<file path="config.mk">
export PLATFORM = asap7
export DESIGN_NAME = div_request_control_flat
export DESIGN_NICKNAME = d
export VERILOG_FILES = /design/src/rtl/div_request_control_if.sv /design/src/rtl/div_request_control.sv /design/src/flat_wrapper.sv
export SDC_FILE = /design/constraint.sdc
export NUM_CORES = 1
export LEC_CHECK = 0
export ABC_CLOCK_PERIOD_IN_PS = 425
export BUFFER_PORTS_ARGS = -buffer_cell BUFx3_ASAP7_75t_R
export CAP_MARGIN = 10
export CORE_UTILIZATION = 45
export CORNER = TC
export DETAILED_ROUTE_END_ITERATION = 8
export MAX_ROUTING_LAYER = M5
export PLACE_DENSITY_LB_ADDON = 0.15
export SLEW_MARGIN = 20
export SYNTH_ARGS = -nofsm -noshare
export SYNTH_HDL_FRONTEND = slang
export SYNTH_SLANG_ARGS = --single-unit
</file>
<file path="constraint.sdc">
# times in ps, capacitances in fF
create_clock -name clk -period 425 [get_ports clk]
set_input_delay 42.5 -clock clk [delete_from_list [all_inputs] [get_ports clk]]
set_output_delay 42.5 -clock clk [all_outputs]
set_load 2 [all_outputs]
</file>
<file path="src/rtl/div_request_control_if.sv">
// div_request_control_if
//   Bundles the request/response handshake and the unsigned divider core
//   handshake for div_request_control.
//
//   Request side : req_valid, req_ready, req_op, req_rs1, req_rs2
//   Response side: resp_valid, resp_data
//   Core side    : core_start, core_ready, core_valid, core_error,
//                  core_dividend, core_divisor, core_quotient, core_remainder
//
//   Modports:
//     slave  - the div_request_control block itself
//     master - the surrounding environment (requester plus divider core)
interface div_request_control_if #(
    parameter int XLEN = 32
);
    logic            req_valid;
    logic            req_ready;
    logic [1:0]      req_op;
    logic [XLEN-1:0] req_rs1;
    logic [XLEN-1:0] req_rs2;

    logic            resp_valid;
    logic [XLEN-1:0] resp_data;

    logic            core_start;
    logic            core_ready;
    logic            core_valid;
    logic            core_error;
    logic [XLEN-1:0] core_dividend;
    logic [XLEN-1:0] core_divisor;
    logic [XLEN-1:0] core_quotient;
    logic [XLEN-1:0] core_remainder;

    modport slave (
        input  req_valid,
        input  req_op,
        input  req_rs1,
        input  req_rs2,
        input  core_ready,
        input  core_valid,
        input  core_error,
        input  core_quotient,
        input  core_remainder,
        output req_ready,
        output resp_valid,
        output resp_data,
        output core_start,
        output core_dividend,
        output core_divisor
    );

    modport master (
        output req_valid,
        output req_op,
        output req_rs1,
        output req_rs2,
        output core_ready,
        output core_valid,
        output core_error,
        output core_quotient,
        output core_remainder,
        input  req_ready,
        input  resp_valid,
        input  resp_data,
        input  core_start,
        input  core_dividend,
        input  core_divisor
    );
endinterface

</file>
<file path="src/rtl/div_request_control.sv">
// div_request_control
//   Front end for the multi-cycle unsigned divider core in the M-extension
//   execute path. Takes DIV/DIVU/REM/REMU requests, answers divide-by-zero
//   and signed overflow locally, and otherwise feeds operand magnitudes to
//   the core and re-applies the result sign.
//
//   Ports:
//     clk    - clock
//     reset  - asynchronous, active-high reset
//     bus    - div_request_control_if.slave
//              req_valid/req_ready/req_op/req_rs1/req_rs2 : request
//              resp_valid/resp_data                       : one-cycle response
//              core_start/core_ready/core_valid/...       : divider core
//
//   req_op encoding: 00=DIV, 01=DIVU, 10=REM, 11=REMU
module div_request_control #(
    parameter int XLEN = 32
) (
    input  logic                 clk,
    input  logic                 reset,
    div_request_control_if.slave bus
);

    typedef enum logic [1:0] {
        IDLE  = 2'd0,
        ISSUE = 2'd1,
        WAIT  = 2'd2,
        RESP  = 2'd3
    } state_t;

    localparam logic [1:0] OP_DIV  = 2'b00;
    localparam logic [1:0] OP_DIVU = 2'b01;
    localparam logic [1:0] OP_REM  = 2'b10;
    localparam logic [1:0] OP_REMU = 2'b11;

    localparam logic [XLEN-1:0] MIN_INT  = {1'b1, {(XLEN-1){1'b0}}};
    localparam logic [XLEN-1:0] ALL_ONES = {XLEN{1'b1}};

    state_t          state;
    logic [1:0]      op_q;
    logic            q_neg;
    logic            r_neg;

    logic            req_signed;
    logic            req_rem;
    logic            div_by_zero;
    logic            overflow;
    logic            rs1_neg;
    logic            rs2_neg;
    logic [XLEN-1:0] rs1_mag;
    logic [XLEN-1:0] rs2_mag;
    logic [XLEN-1:0] special_result;
    logic [XLEN-1:0] core_result;

    // The core never sees a zero divisor from this block, so its error
    // flag carries no information here.
    logic            unused_core_error;
    assign unused_core_error = bus.core_error;

    // Handshake outputs follow directly from the state register.
    assign bus.req_ready  = (state == IDLE);
    assign bus.resp_valid = (state == RESP);
    assign bus.core_start = (state == ISSUE);

    // Request decode: the two locally answered cases and the operand
    // magnitudes for the core. The negate of MIN_INT wraps back to itself,
    // which is exactly 2^(XLEN-1) when read as unsigned.
    always_comb begin
        req_signed     = ~bus.req_op[0];
        req_rem        = bus.req_op[1];
        div_by_zero    = (bus.req_rs2 == '0);
        overflow       = req_signed && (bus.req_rs1 == MIN_INT) &&
                         (bus.req_rs2 == ALL_ONES);
        rs1_neg        = req_signed & bus.req_rs1[XLEN-1];
        rs2_neg        = req_signed & bus.req_rs2[XLEN-1];
        rs1_mag        = rs1_neg ? (~bus.req_rs1 + 1'b1) : bus.req_rs1;
        rs2_mag        = rs2_neg ? (~bus.req_rs2 + 1'b1) : bus.req_rs2;
        special_result = '0;
        if (div_by_zero) begin
            special_result = req_rem ? bus.req_rs1 : ALL_ONES;
        end else begin
            special_result = req_rem ? '0 : bus.req_rs1;
        end
    end

    // Sign restoration of the core result for the latched operation.
    always_comb begin
        core_result = bus.core_remainder;
        case (op_q)
            OP_DIV:  core_result = q_neg ? (~bus.core_quotient + 1'b1)
                                         : bus.core_quotient;
            OP_DIVU: core_result = bus.core_quotient;
            OP_REM:  core_result = r_neg ? (~bus.core_remainder + 1'b1)
                                         : bus.core_remainder;
            OP_REMU: core_result = bus.core_remainder;
            default: core_result = bus.core_remainder;
        endcase
    end

    // Request sequencing. A reset while the core is busy simply drops the
    // request; the next one parks in ISSUE until the core reports ready,
    // which only happens after the core has flushed its stale result, so
    // that stale core_valid is never seen in WAIT.
    always_ff @(posedge clk or posedge reset) begin
        if (reset) begin
            state             <= IDLE;
            op_q              <= OP_DIV;
            q_neg             <= 1'b0;
            r_neg             <= 1'b0;
            bus.resp_data     <= '0;
            bus.core_dividend <= '0;
            bus.core_divisor  <= '0;
        end else begin
            case (state)
                IDLE: begin
                    if (bus.req_valid) begin
                        op_q <= bus.req_op;
                        if (div_by_zero || overflow) begin
                            q_neg         <= 1'b0;
                            r_neg         <= 1'b0;
                            bus.resp_data <= special_result;
                            state         <= RESP;
                        end else begin
                            q_neg             <= rs1_neg ^ rs2_neg;
                            r_neg             <= rs1_neg;
                            bus.core_dividend <= rs1_mag;
                            bus.core_divisor  <= rs2_mag;
                            state             <= ISSUE;
                        end
                    end
                end
                ISSUE: begin
                    if (bus.core_ready) begin
                        state <= WAIT;
                    end
                end
                WAIT: begin
                    if (bus.core_valid) begin
                        bus.resp_data <= core_result;
                        state         <= RESP;
                    end
                end
                RESP: begin
                    state <= IDLE;
                end
                default: begin
                    state <= IDLE;
                end
            endcase
        end
    end

endmodule

</file>
<file path="src/flat_wrapper.sv">
// flat-port wrapper written by rule: the top's interface ports become plain ports
module div_request_control_flat 
#(
    parameter int XLEN = 32
)
  (clk, reset, bus_req_valid, bus_req_op, bus_req_rs1, bus_req_rs2, bus_core_ready, bus_core_valid, bus_core_error, bus_core_quotient, bus_core_remainder, bus_req_ready, bus_resp_valid, bus_resp_data, bus_core_start, bus_core_dividend, bus_core_divisor);
  div_request_control_if #(.XLEN(XLEN)) bus_i ();
  input  logic clk;
  input  logic reset;
  input wire logic [$bits(bus_i.req_valid)-1:0] bus_req_valid;
  input wire logic [$bits(bus_i.req_op)-1:0] bus_req_op;
  input wire logic [$bits(bus_i.req_rs1)-1:0] bus_req_rs1;
  input wire logic [$bits(bus_i.req_rs2)-1:0] bus_req_rs2;
  input wire logic [$bits(bus_i.core_ready)-1:0] bus_core_ready;
  input wire logic [$bits(bus_i.core_valid)-1:0] bus_core_valid;
  input wire logic [$bits(bus_i.core_error)-1:0] bus_core_error;
  input wire logic [$bits(bus_i.core_quotient)-1:0] bus_core_quotient;
  input wire logic [$bits(bus_i.core_remainder)-1:0] bus_core_remainder;
  output wire logic [$bits(bus_i.req_ready)-1:0] bus_req_ready;
  output wire logic [$bits(bus_i.resp_valid)-1:0] bus_resp_valid;
  output wire logic [$bits(bus_i.resp_data)-1:0] bus_resp_data;
  output wire logic [$bits(bus_i.core_start)-1:0] bus_core_start;
  output wire logic [$bits(bus_i.core_dividend)-1:0] bus_core_dividend;
  output wire logic [$bits(bus_i.core_divisor)-1:0] bus_core_divisor;
  assign bus_i.req_valid = bus_req_valid;
  assign bus_i.req_op = bus_req_op;
  assign bus_i.req_rs1 = bus_req_rs1;
  assign bus_i.req_rs2 = bus_req_rs2;
  assign bus_i.core_ready = bus_core_ready;
  assign bus_i.core_valid = bus_core_valid;
  assign bus_i.core_error = bus_core_error;
  assign bus_i.core_quotient = bus_core_quotient;
  assign bus_i.core_remainder = bus_core_remainder;
  assign bus_req_ready = bus_i.req_ready;
  assign bus_resp_valid = bus_i.resp_valid;
  assign bus_resp_data = bus_i.resp_data;
  assign bus_core_start = bus_i.core_start;
  assign bus_core_dividend = bus_i.core_dividend;
  assign bus_core_divisor = bus_i.core_divisor;
  div_request_control #(.XLEN(XLEN)) u_core (.clk(clk), .reset(reset), .bus(bus_i));
endmodule
</file>
==> impl_metrics.json, run 1 <==
{
  "status": "finished with violations",
  "violations_in_the_final_reports": "hold timing",
  "hpwlAfterDp_um": 2610,
  "min-delay-path-class": "in2async",
  "fin_crit_sh_pct": 85.1,
  "power.leakage_nw": 120,
  "ys_ff_latch": 102,
  "grt_remaining_overflow": 0,
  "post-cts-setup-buffer-count": 0,
  "synth_ff_type": "DFFASRHQNx1",
  "power.combinational.fraction_pct": 62.4,
  "initialDrtViolationCount": 238,
  "num-nets-final": 1460,
  "io_pins": 235,
  "skew_ps": 5.49,
  "wl_per_cell_um": 2.24,
  "die_h_um": 18.9,
  "core_area_um2": 282,
  "grt_resource_usage_total_pct": 14.3,
  "worst_ep_arrival_time_ps": 414,
  "tritoncts_clock_tree": "built",
  "sw_frac_of_total_pct": 38.6,
  "finalCriticalPeriod_ps": 362,
  "critPathMaxFanout": 30,
  "synth_top_area_cell": "DFFASRHQNx1",
  "most_numerous_cell_in_the_yosys_netlist": "OA21x2",
  "ys_async_sr_fraction_pct": 100,
  "share_clk_of_total_power_pct": 7.9,
  "grt_max_degree": 53,
  "hold_violations": 1,
  "ys_top_cells_by_area": "DFFASRHQNx1 30%, OA21x2 11%, XNOR2x2 9.4%",
  "worst_slew_margin_rel_pct": 46.1,
  "place.port_buffers": 233,
  "htreeDepth": 3,
  "worst_setup_path_start_kind": "flop",
  "slew_violations": 0,
  "diode_insertion_count_for_antenna_repair": 0,
  "criticalPathCategory": "reg2reg",
  "ctsLongestPathBuffers": 2,
  "drtPass1Iterations": 4,
  "p_int_mw": 1.18,
  "total_length_of_routed_wires_um": 3260,
  "p_switching_uw": 740,
  "number_of_global_route_vias_before_repair": 9223,
  "cts_root_buffer": "BUFx4",
  "final-instance-count-excl-fill": 1453,
  "ys.warnings.count": 1,
  "setup_repair_after_global_routing_missed_its_margin": "no",
  "most_frequent_cells_after_synthesis": "138 x OA21x2, 125 x INVx1, 102 x DFFASRHQNx1, 88 x NAND2x1, 75 x XNOR2x2",
  "die_x_um": 18.9,
  "fin_ws_ps": 63.2,
  "synthesis.instances": 1007,
  "critical_path_required_ps": 477,
  "grt_pass1_wl_um": 5010,
  "initial_core_utilization_pct": 45.5,
  "pwr_density_cell_nw_per_um2": 12200,
  "mean_post_synth_cell_area_um2": 0.127,
  "proportion_of_netlist_area_held_by_the_largest_area_contributor_pct": 30.2,
  "fmaxAchievable_mhz": 2760,
  "setup_total_negative_slack_ps": 0,
  "setup_viol": 0,
  "placement_rows": 62,
  "ir_drop_worst_vdd_mv": 4.12,
  "placement.setup.worst_slack_ps": 22.6,
  "clkLatencyLatePin_ps": 68,
  "number_of_buffers_created_by_cts": 9,
  "place_congestion": 0.625,
  "cts.sinks": 102,
  "design.die.area_um2": 356,
  "via_count_normalized_by_instance_count": 7.25,
  "synth.lib_cells_used.distinct": 37,
  "hold_bufs_at_cts": 7,
  "placed_insts": 1430,
  "finalCoreUtilization_pct": 55.5,
  "p_seq_share_pct": 29.7,
  "drt_drc_violations_left": 0,
  "netlist_area_um2": 128,
  "routed-via-count": 10500,
  "post_cts_resized": 0,
  "maxCapViolCount": 0,
  "critical_path.endpoint_type": "flop",
  "tightestPinTransition_ps": 173,
  "clk_pin_slew_ps": 31,
  "drt.antenna.violating_nets": 0,
  "synth.yosys.seq_area_share_pct": 30.2,
  "hold_slack_ps": -1.09,
  "final_layout_size_suffix_gt1_share_pct": 46.4,
  "area_delta_synth_final_pct": 22.1
}
## cell type report
cell class,count,area [um^2]
tap,124,3.62
inverter,125,5.50
clock buffer,13,1.34
timing repair buffer,265,23.5
tie,102,4.46
multi-input combinational,719,79.2
fill,1638,126
clock inverter,3,0.219
sequential,102,38.7
## cells in the final DEF, fill, tap and decap left out, types with 2 or more instances in the layout
cell type    count
AND2x2          23
AND3x1          45
AND4x1           7
AND5x1           2
AO21x1          45
AO221x1          5
AO32x1           7
AOI211x1         8
AOI21x1         27
AOI221x1         2
BUFx2           10
BUFx3          251
BUFx4            9
BUFx6f           7
DFFASRHQNx1    102
INVx1          124
INVx3            4
MAJx2           22
NAND2x1         88
NAND3x1          4
NOR2x1           7
OA211x2         23
OA21x2         138
OA22x2           2
OA31x2           5
OAI21x1         26
OAI22x1          6
OR2x2           20
OR3x1           56
OR4x1           41
OR5x1            8
TIEHIx1        102
XNOR2x2         75
XOR2x2          23
## power by group through the flow
stage	clock (mW)	combinational, mW	sequential, mW
floorplan	0	0.876	0.565
global placement	0	1.19	0.578
detailed placement	0	1.20	0.580
CTS	0.155	1.20	0.570
global route	0.164	1.25	0.577
finish	0.152	1.20	0.569
## registers in the layout, summed over array words and instances (netlist names)
| signal | count |
|---|---|
| u_core.q_neg | 1 |
| u_core.bus.core_divisor | 32 |
| u_core.state | 2 |
| u_core.r_neg | 1 |
| u_core.bus.core_dividend | 32 |
| u_core.op_q | 2 |
| u_core.bus.resp_data | 32 |
## worst max-delay path, cell delays in order, from the launching register on
cell and delay (ps):
DFFASRHQNx1 78, BUFx3 34, AND2x2 57, OA211x2 66
AO21x1 23, AO221x1 35, OAI22x1 17, OA21x2 25
## cells by family (layout without fill, tap and decap cells)
| kind of cell | after synthesis | in the layout | synth area share (%) |
|---|---|---|---|
| adders and majority gates | 22 | 22 | 2.25 |
| and+or+nand+nor | 304 | 304 | 21.8 |
| AOI/OAI and AO/OA | 295 | 295 | 25.5 |
| DFF | 102 | 102 | 30.2 |
| buffers and inverters | 185 | 406 | 8.02 |
| other | 1 | 102 | 0.0341 |
| xor gates and xnor gates | 98 | 98 | 12.3 |
## final timing paths
check                      depth (start not counted)  slack (ps)                     start                      endpoint
min in group clk                                   4           7            bus_req_rs1[3]   u_core.bus.core_dividend[3]
max reg2reg                                        7          63            u_core.op_q[0]      u_core.bus.resp_data[19]
max in group asynchronous                          3         304                     reset  u_core.bus.core_dividend[27]
min                                                2          -1                     reset    u_core.bus.core_divisor[1]
min reg2reg                                        1          57  u_core.bus.resp_data[28]      u_core.bus.resp_data[28]
max                                                7          63            u_core.op_q[0]      u_core.bus.resp_data[19]
## routing by layer
layer / routed length (um) / track usage [%]
M4: 291 / 2.62
M2: 1400 / 28.6
M5: 144 / 3.72
M3: 1420 / 19.3
M6: 0 / -
M7: 0 / -
## stage by stage
step	area, um^2	power, mW
global route	157	1.99
global placement	154	1.77
finish	157	1.92
detailed placement	154	1.78
CTS	157	1.93
floorplan	133	1.44
No activity file was read; power rests on OpenSTA's default activity.
==> run 2: changes to the inputs <==
--- a/config.mk
+++ b/config.mk
@@ -13,6 +13,7 @@
 export DETAILED_ROUTE_END_ITERATION = 8
 export MAX_ROUTING_LAYER = M5
 export PLACE_DENSITY_LB_ADDON = 0.15
+export RECOVER_POWER = 25
 export SLEW_MARGIN = 20
 export SYNTH_ARGS = -nofsm -noshare
 export SYNTH_HDL_FRONTEND = slang
==> run 2 against run 1 <==
Compared with the run above:
- final cell count unchanged
- critical path type unchanged
- die area unchanged
- worst setup slack stayed put
- via count is essentially flat
- critical path depth stayed put
- largest cell class unchanged
- wire length unchanged
- total power hardly changed
- combinational power is essentially flat
- critical endpoint unchanged
- the flow finishes with violations (capacitance limit, slew limit)
- clock-buffer cell count stayed put
- sequential power about the same
- sequential share of layout area about the same
- largest power group unchanged
==> impl_metrics.json, run 2 (synthesis gave the netlist of run 1 again) <==
{
  "worst_setup_path_start_kind": "flop",
  "grt_max_degree": 53,
  "criticalPathCategory": "reg2reg",
  "place.port_buffers": 233,
  "final_layout_size_suffix_gt1_share_pct": 46.3,
  "core_area_um2": 282,
  "initial_core_utilization_pct": 45.5,
  "clkLatencyLatePin_ps": 68,
  "placement_rows": 62,
  "cts.sinks": 102,
  "grt_remaining_overflow": 0,
  "maxCapViolCount": 1,
  "tightestPinTransition_ps": 444,
  "placement.setup.worst_slack_ps": 22.6,
  "number_of_buffers_created_by_cts": 9,
  "num-nets-final": 1460,
  "setup_total_negative_slack_ps": 0,
  "clk_pin_slew_ps": 31,
  "hold_path_startpoint": "bus_req_rs1[3]",
  "number_of_global_route_vias_before_repair": 9223,
  "grt_resource_usage_total_pct": 14.3,
  "timing.critical_path.from": "u_core.op_q[0]",
  "drt_drc_violations_left": 0,
  "min-delay-path-class": "in2reg",
  "cts_root_buffer": "BUFx4",
  "hold_slack_ps": 7.11,
  "pwr_density_cell_nw_per_um2": 12300,
  "hold_violations": 0,
  "ctsLongestPathBuffers": 2,
  "place_congestion": 0.625,
  "grt_pass1_wl_um": 5010,
  "worst_slew_margin_rel_pct": -38.8,
  "status": "finished with violations",
  "mostFrequentLayoutCell": "BUFx3",
  "final_cell_mix": "250 x BUFx3, 138 x OA21x2, 125 x INVx1",
  "hpwlAfterDp_um": 2610,
  "worst_setup_path_endpoint": "u_core.bus.resp_data[19]",
  "die_h_um": 18.9,
  "critical_path_required_ps": 477,
  "die_x_um": 18.9,
  "fin_crit_sh_pct": 85.1,
  "violations_in_the_final_reports": "capacitance limit, slew limit",
  "routed-via-count": 10500,
  "total_length_of_routed_wires_um": 3260,
  "reg_top3": "u_core.bus.core_dividend: 32 flops, u_core.bus.core_divisor: 32 flops, u_core.bus.resp_data: 32 flops",
  "layout.filler_cells": 1640,
  "ir_drop_worst_vdd_mv": 4.12,
  "initialDrtViolationCount": 238,
  "design.die.area_um2": 356,
  "wl_per_cell_um": 2.24,
  "setup_repair_after_global_routing_missed_its_margin": "no",
  "critical_path.endpoint_type": "flop",
  "ff2ff_path_depth": 7,
  "drt.antenna.violating_nets": 0,
  "diode_insertion_count_for_antenna_repair": 0,
  "setup_viol": 0,
  "crit-reg2reg-capture": "u_core.bus.resp_data[19]",
  "drtPass1Iterations": 4,
  "area_delta_synth_final_pct": 22.0,
  "post_cts_resized": 0,
  "r2r_setup_slack_ps": 63,
  "skew_ps": 5.49,
  "io_pins": 235,
  "fmaxAchievable_mhz": 2760,
  "finalCriticalPeriod_ps": 362,
  "via_count_normalized_by_instance_count": 7.25,
  "slew_violations": 52,
  "critPathMaxFanout": 30,
  "htreeDepth": 3,
  "crit-reg2reg-launch": "u_core.op_q[0]",
  "tritoncts_clock_tree": "built",
  "power.leakage_nw": 120,
  "fin_ws_ps": 63.2,
  "worst_ep_arrival_time_ps": 414
}
-- run 2: metrics by stage --
stage | instance area, um^2 | total power, mW | utilization, % | cells
final | 156 | 1.92 | 55.5 | 1453
after global routing | 156 | 1.99 | 55.5 | 1453
after CTS | 157 | 1.93 | 55.5 | 1453
after detailed placement | 154 | 1.78 | 54.8 | 1430
after global placement | 154 | 1.77 | 54.8 | 1430
after floorplan | 133 | 1.44 | - | 1108
-- run 2: where the power goes --
| part | switching (mW) | internal [mW] |
|---|---|---|
| clock network | 0.0941 | 0.0580 |
| logic | 0.575 | 0.620 |
| registers | 0.0711 | 0.499 |
-- run 2: worst min-delay path by stage --
stage	end	slack [ps]	depth (start not counted)
finish	u_core.bus.core_dividend[3]	7	4
global route	u_core.bus.core_dividend[3]	0.1	4
CTS	u_core.bus.core_divisor[1]	2	2
detailed placement	u_core.bus.resp_data[24]	57	1
global placement	u_core.bus.resp_data[27]	57	1
floorplan	u_core.state[0]	49	1
-- run 2: layout make-up --
type | instances | area, um^2 | area share, %
Tie cell | 102 | 4.46 | 2.85
Inverter | 125 | 5.47 | 3.50
Sequential cell | 102 | 38.7 | 24.7
Multi-Input combinational cell | 719 | 79.2 | 50.7
Clock inverter | 3 | 0.219 | 0.140
Tap cell | 124 | 3.62 | 2.31
Timing Repair Buffer | 265 | 23.4 | 15.0
Clock buffer | 13 | 1.34 | 0.858
-- run 2: timing repair --
action / CTS / global route
setup buffers: 0 / 0
hold buffers: 7 / 0
hold endpoints to repair: 6 / 0
-- run 2: worst max-delay path, stage by stage, from the launching register on --
cell and delay [ps]:
DFFASRHQNx1 78, BUFx3 34, AND2x2 57, OA211x2 66
AO21x1 23, AO221x1 35, OAI22x1 17, OA21x2 25
-- run 2: routing by layer --
| layer | vias up | track usage [%] | routed length [um] |
|---|---|---|---|
| M6 | 0 | - | 0 |
| M7 | - | - | 0 |
| M3 | 680 | 19.3 | 1420 |
| M1 | 3994 | - | - |
| M5 | 0 | 3.72 | 144 |
| M2 | 5714 | 28.6 | 1400 |
| M4 | 143 | 2.62 | 291 |
